$ cat config.mk
export PLATFORM = ihp-sg13g2
export DESIGN_NAME = qspi_fetch_buffer
export DESIGN_NICKNAME = d
export VERILOG_FILES = /design/src/rtl/qspi_fetch_buffer.sv
export SDC_FILE = /design/constraint.sdc
export NUM_CORES = 1
export LEC_CHECK = 0
export ABC_CLOCK_PERIOD_IN_PS = 1500
export BUFFER_PORTS_ARGS = -buffer_cell sg13g2_buf_2
export CORE_MARGIN = 17
export CORE_UTILIZATION = 50
export CTS_CLUSTER_DIAMETER = 80
export CTS_CLUSTER_SIZE = 5
export DETAILED_ROUTE_END_ITERATION = 8
export GPL_TIMING_DRIVEN = 1
export HOLD_SLACK_MARGIN = 0.02
export PLACE_DENSITY = 0.79
export SETUP_SLACK_MARGIN = 0.1
export SLEW_MARGIN = 20
export SYNTH_ARGS = -nofsm -noshare
export SYNTH_HDL_FRONTEND = slang
export SYNTH_SLANG_ARGS = --single-unit
$ cat constraint.sdc
create_clock -name clk -period 1.5 [get_ports clk]
set_input_delay 0.15 -clock clk [delete_from_list [all_inputs] [get_ports clk]]
set_output_delay 0.15 -clock clk [all_outputs]
set_load 0.005 [all_outputs]
$ cat src/rtl/qspi_fetch_buffer.sv
// Instruction prefetch buffer in front of a QSPI flash read controller.
// Starts one streaming read per branch and captures one 16-bit word per
// contiguous data_ready run into a small FIFO. Each word is byte-swapped into
// a little-endian halfword and presented to the CPU together with its PC.
module qspi_fetch_buffer #(
    parameter int ADDR_BITS = 24,
    parameter int DEPTH     = 4
) (
    input  logic                 clk,
    input  logic                 rstn,
    input  logic                 branch,
    input  logic [ADDR_BITS-1:0] branch_addr,
    output logic [15:0]          instr_out,
    output logic [ADDR_BITS-1:0] instr_pc,
    output logic                 instr_valid,
    input  logic                 instr_ack,
    output logic [ADDR_BITS-1:0] fc_addr,
    output logic                 fc_start_read,
    output logic                 fc_stall_read,
    output logic                 fc_stop_read,
    input  logic [15:0]          fc_data,
    input  logic                 fc_data_ready,
    input  logic                 fc_busy
);

    localparam int PTR_W = (DEPTH > 1) ? $clog2(DEPTH) : 1;
    localparam int CNT_W = PTR_W + 1;

    typedef enum logic [1:0] {IDLE, FLUSH, START, STREAM} state_t;

    state_t                 state_reg, state_next;
    logic [15:0]            mem [DEPTH];
    logic [PTR_W-1:0]       wr_ptr_reg, rd_ptr_reg;
    logic [CNT_W-1:0]       count_reg;
    logic [ADDR_BITS-1:0]   head_pc_reg, fetch_addr_reg;
    logic                   rdy_prev_reg;
    logic [ADDR_BITS-1:0]   branch_target;
    logic                   wr_en, rd_en;

    // Halfword fetch only: bit 0 of the branch target is forced low.
    assign branch_target = {branch_addr[ADDR_BITS-1:1], 1'b0};

    // A branch suppresses both the capture and the pop of the same cycle.
    assign wr_en = (state_reg == STREAM) && fc_data_ready && !rdy_prev_reg && !branch;
    assign rd_en = instr_ack && (count_reg != '0) && !branch;

    // Stall one entry early so a word already in flight always has a slot.
    assign fc_stall_read = (count_reg >= CNT_W'(DEPTH - 1));
    assign fc_stop_read  = (state_reg == FLUSH);
    assign fc_start_read = (state_reg == START);
    assign fc_addr       = fetch_addr_reg;

    assign instr_valid = (count_reg != '0);
    assign instr_out   = mem[rd_ptr_reg];
    assign instr_pc    = head_pc_reg;

    // State register.
    always_ff @(posedge clk) begin
        if (!rstn) begin
            state_reg <= IDLE;
        end else begin
            state_reg <= state_next;
        end
    end

    // Next-state logic; a branch overrides every other transition.
    always_comb begin
        state_next = state_reg;
        case (state_reg)
            IDLE:    state_next = IDLE;
            FLUSH:   state_next = START;
            START:   state_next = STREAM;
            STREAM:  state_next = STREAM;
            default: state_next = IDLE;
        endcase
        if (branch) begin
            state_next = fc_busy ? FLUSH : START;
        end
    end

    // Edge detector on data_ready so a ready held high during a stall
    // is captured only once.
    always_ff @(posedge clk) begin
        if (!rstn || branch || state_reg == FLUSH) begin
            rdy_prev_reg <= 1'b0;
        end else begin
            rdy_prev_reg <= fc_data_ready;
        end
    end

    // FIFO storage; the controller's first byte lands in the low byte.
    always_ff @(posedge clk) begin
        if (wr_en) begin
            mem[wr_ptr_reg] <= {fc_data[7:0], fc_data[15:8]};
        end
    end

    // FIFO pointers, occupancy and fetch/head addresses.
    always_ff @(posedge clk) begin
        if (!rstn) begin
            wr_ptr_reg     <= '0;
            rd_ptr_reg     <= '0;
            count_reg      <= '0;
            head_pc_reg    <= '0;
            fetch_addr_reg <= '0;
        end else if (branch) begin
            wr_ptr_reg     <= '0;
            rd_ptr_reg     <= '0;
            count_reg      <= '0;
            head_pc_reg    <= branch_target;
            fetch_addr_reg <= branch_target;
        end else begin
            if (wr_en) begin
                wr_ptr_reg <= wr_ptr_reg + 1'b1;
            end
            if (rd_en) begin
                rd_ptr_reg  <= rd_ptr_reg + 1'b1;
                head_pc_reg <= head_pc_reg + ADDR_BITS'(2);
            end
            case ({wr_en, rd_en})
                2'b10:   count_reg <= count_reg + 1'b1;
                2'b01:   count_reg <= count_reg - 1'b1;
                default: count_reg <= count_reg;
            endcase
        end
    end

endmodule

==> Word level (Yosys, flattened, before mapping) <==
Memories as Yosys holds them, arrays and structs flattened. A register that Yosys moved wholly into a read port is not among the register bits.
Index checks and enable logic that the tools add are counted.
{ "word_totals": {"n_memories": 1, "latchBits": 0, "regBits": 57, "rom_bits": 0, "ram_bits": 64} }
{ "op_classes": {"bitwise": 1, "div_mod_pow": 0, "n_mul": 0, "n_lt_le_gt_ge": 1, "n_shift": 0, "n_eq_ne": 5, "add_sub_neg": 5, "n_reduce_logical": 16, "muxes": 10} }
{ "memory_table": {"columns": ["name", "depth", "word_bits", "read_ports", "rd_ports_with_merged_regs", "wr", "line", "text"], "rows": [
  ["mem", 4, 16, 1, 1, 1, "32", "logic [15:0] mem [DEPTH];"]
]} }
{ "ops": {"columns": ["operator", "count"], "rows": [
  ["two-way mux 24 bit", 2],
  ["adder 24 x 2 -> 24 bit, second input constant", 1],
  ["two-way mux 2 bit", 4],
  ["== test 2 bit, second input constant", 3],
  ["one-hot mux 2 bit (3 select lines)", 1],
  ["one-hot mux 3 bit (2 select lines)", 1],
  ["logical AND 1 bit", 5],
  ["adder 2 x 1 -> 2 bit, second input constant", 2],
  ["== test 2 x 1 -> 1 bit, second input constant", 2],
  ["nonzero test 2 bit", 2],
  ["OR reduction 2 bit", 2],
  ["adder 3 x 1 -> 3 bit, second input constant", 1],
  [">= comparator 3 x 2 -> 1 bit, second input constant", 1],
  ["zero test 1 bit", 3],
  ["nonzero test 3 bit", 1],
  ["subtractor 3 x 1 -> 3 bit, second input constant", 1],
  ["zero test 2 bit", 1],
  ["logical OR 1 bit", 2],
  ["two-way mux 1 bit", 2],
  ["inverter 1 bit", 1]
]} }

==> Logic depth before layout (Yosys ltp) <==
{ "logic_depth": {"depth_word": 6, "ltp_mapped": 8, "mapped_depth_nobuf": 5} }

==> Least setup slack after synthesis <==
Ideal clock, no wire load.
{ "synth_timing": {"kind": "reg2reg", "start": "register head_pc_reg[4], in the netlist instr_pc[4]", "end": "register head_pc_reg[19], in the netlist instr_pc[19]", "stages_incl_launch_ff": 7, "period_less_slack_ps": 1095, "t_required_ps": 1382, "slack_ps": 405, "t_arrival_ps": 977, "path_cell_list": "dfrbpq_1 nand4_1 buf_4 or4_1 buf_4 or4_1 and4_1"} }
{ "synth_via": {"elab_chain_cells": 3} }
{ "synth_lines": {"columns": ["element", "line", "text"], "rows": [
  ["start, declared", "35", "logic [ADDR_BITS-1:0] head_pc_reg, fetch_addr_reg;"],
  ["start signal, assigned", "110", "head_pc_reg <= branch_target;"],
  ["start signal, assigned", "118", "head_pc_reg <= head_pc_reg + ADDR_BITS'(2);"],
  ["adder 24 x 2 -> 24 bit", "118", null],
  ["two-way mux 24 bit", "116", "if (rd_en) begin"],
  ["two-way mux 24 bit", "106", "end else if (branch) begin"]
]} }
Every way passes these cells. The select of a mux whose other input is x is not followed.
A chain may end at the register's enable or synchronous reset.

==> metrics.yaml <==
routing:
  drtPass1Iterations: 4
  dr.max_layer_used: "Metal4"
  wl_metal4_um: 426
  drt-initial-drc-count: 276
  routed-via-count: 4713
  drtAntennaViolNets: 0
  avgRoutedWirePerCell_um: 26.0
  vias_per_cell: 5.57
  number_of_design_rule_violations_left_after_detail_routing: 0
  drt-metal2-wl_mm: 12.4
  routed_wl_mm: 22.0
  wl_metal3_mm: 9.10
yosys:
  seq_area_frac_synth: 0.555
  post_synth_num_cell_types: 34
  avg_cell_area_syn_um2: 21.2
  synth_top_area_share: 0.555
  netlist_area_um2: 10800
  ys.flop_type: "dfrbpq_1"
  dominant_cells_by_area_after_synthesis: "dfrbpq_1, mux2_1, mux4_1"
  cell_accounting_for_the_most_synthesized_area: "dfrbpq_1"
  cells_after_synthesis: 509
  yosys_register_bits: 122
  ys_warn_count: 1
grt:
  grt_util_all_layers: 0.0918
  first_global_vias: 5026
  grt_start_max_net_pins: 17
  global_route.overflow_total: 0
  grt_first_pass_wirelength_mm: 34.4
  antenna_found_initial: 0
worst_setup_path:
  reg2regPathDepth: 5
  criticalPathCategory: "reg2out"
  r2r-end: "mem[3][4]$_DFFE_PP_"
  critical_path.endpoint: "instr_out[12]"
  cp_max_fo: 6
  regToRegStartpoint: "state_reg[0]$_SDFF_PN0_"
  crit_required_ns: 1.35
  rrSetupSlack_ns: 0.21
  arrival_ns: 1.15
  end_kind: "output pin"
  cp-start-kind: "flop"
sta:
  grt_setup_unrepaired: "false"
  slew_headroom: 0.900
  timing.clock.skew_ns: 0.00436
  timing.final.setup_violations: 0
  finalCritPeriodShare: 0.864
  fin_tns_setup_ns: 0
  post-route-min-period_ns: 1.30
  fanout_violations: 1
  max_freq_mhz: 772
  report.final.slew_viol_count: 0
  hold_viol_final: 0
  final.hold.worst_slack_ns: 0.0313
  worst_slew_pin_slew_ns: 0.250
clock_tree:
  cts_inserted_buffers: 49
  clock_tree_from_tritoncts: "done"
  clock_latency_reported_for_the_late_side_of_the_worst_skew_pair_ns: 0.37
  clkSinkCount: 122
  clock_edge_transition_at_the_registers_on_the_reported_setup_and_hold_paths_ns: 0.02
  cts_max_path_buffers: 3
  root_buffer: "buf_8"
  htree_levels: 5
final_layout:
  areaGrowthSynthToFinish_pct: 37.3
  finalNonFillerCells: 846
  regMostFlops: "mem"
  insertedDiodeCount: 0
  number_of_flip_flops_in_the_largest_register: 64
  drive_gt1_frac: 0.221
  final_net_count: 888
placed_design:
  hpwl_mm: 15.5
  placed_cells: 746
  port_buffers: 110
  gp_congestion: 0.531
power_and_ir_drop:
  power.leakage_nw: 522
  pwr-share-comb: 0.059
  power_frac_clock: 0.459
  power_per_cell_area_nw_per_um2: 655
  share_of_power_burned_in_registers: 0.483
  internal_power_mw: 8.09
  sw_frac_of_total: 0.165
  vdd_drop_max_v: 0.00739
  netSwitchingPower_mw: 1.60
hold_path:
  min_path_type: "in2reg"
  min_from: "branch"
floorplanning:
  fp.dieArea_um2: 32700
  floorplan.initialDensity: 0.512
  num_rows: 38
  die_height_um: 181
  die_outline_width_um: 181
  tap_cells: 0
  core_area_um2: 21000
  floorplan.io_pins: 114
status:
  failed_checks: "max-fanout violations"
  outcome: "finished, violations left"
job:
  drv_cap: 0
metrics by stage:
stage	util	setup slack, ns	cell area, µm²	total power, mW
2_1_floorplan	-	0.405	11700	4.95
3_3_place_gp	0.596	0.127	12500	5.17
3_5_place_dp	0.596	0.103	12500	5.19
4_1_cts	0.702	0.120	14800	9.70
5_1_grt	0.703	0.108	14800	9.97
6_report	0.703	0.204	14800	9.69
power by group through the flow:
stage | clock network [mW] | logic (mW) | registers, mW
after floorplan | 0 | 0.262 | 4.69
after global placement | 0 | 0.474 | 4.70
after detailed placement | 0 | 0.486 | 4.71
after CTS | 4.47 | 0.557 | 4.68
after global routing | 4.66 | 0.625 | 4.69
final | 4.44 | 0.568 | 4.68
cell usage in the layout, fill, tap and decap left out, types with 8 or more instances in the layout:
| cell | count |
|---|---|
| dfrbpq_1 | 121 |
| tiehi | 122 |
| xnor2_1 | 8 |
| buf_16 | 16 |
| buf_2 | 122 |
| o21ai_1 | 30 |
| dlygate4sd3_1 | 42 |
| nand3_1 | 13 |
| nor4_1 | 8 |
| inv_1 | 22 |
| nor3_2 | 10 |
| a21oi_1 | 50 |
| mux2_1 | 64 |
| nor2_1 | 14 |
| mux4_1 | 16 |
| buf_1 | 35 |
| buf_8 | 35 |
| nand2_1 | 56 |
| and4_1 | 9 |
cell type report:
| class | instances | area [µm²] |
|---|---|---|
| clock inverters | 6 | 32.7 |
| fillers | 850 | 6240 |
| repair buffers | 201 | 2090 |
| clock buffers | 49 | 1500 |
| inverters | 17 | 94.3 |
| multi-input cells | 327 | 4180 |
| flip-flops and latches | 122 | 5980 |
| tie cells | 124 | 900 |
worst max-delay path, stage by stage (launching register included):
cell and delay (ns):
dfrbpq_2 0.29, buf_8 0.15, mux4_1 0.25, buf_2 0.09
cell usage after synthesis, drive strengths merged, types with 6 or more instances:
cell      n
mux2     64
nor3     17
buf      41
or2       7
mux4     16
nor4      9
and4      9
inv      17
dfrbpq  122
nor2     14
nand2    56
nand2b    6
a21oi    50
o21ai    30
nand3    13
xnor2     8
what timing repair did:
action	4_1_cts	5_1_grt
setup buffers	0	3
hold buffers	42	0
pin swaps	0	2
resized for setup	1	3
hold endpoints to repair	105	0
endpoints found under the setup margin	12	12
worst min path at each step:
| stage | end | slack, ns | depth (start not counted) |
|---|---|---|---|
| after floorplan | rdy_prev_reg$_SDFF_PP0_ | 0.24 | 2 |
| after global routing | state_reg[0]$_SDFF_PN0_ | 0.04 | 3 |
| final | state_reg[0]$_SDFF_PN0_ | 0.03 | 3 |
| after CTS | state_reg[0]$_SDFF_PN0_ | 0.02 | 3 |
| after detailed placement | fc_addr[18]$_SDFFE_PN0P_ | 0.30 | 2 |
| after global placement | fc_addr[18]$_SDFFE_PN0P_ | 0.29 | 2 |
metal layers:
layer,up-vias,GRT usage
Metal1,2466,-
Metal2,2161,0.249
Metal3,86,0.132
Metal4,0,0
Metal5,-,0
cells by family after synthesis:
family,after synthesis,synth area share
and+or+nand+nor,152,0.136
DFF,122,0.555
AOI/OAI and AO/OA,83,0.0713
muxes,80,0.164
buffers and inverters,58,0.0558
xor gates and xnor gates,12,0.0162
other,2,0.00135
Power figures use the tool's default switching activity.
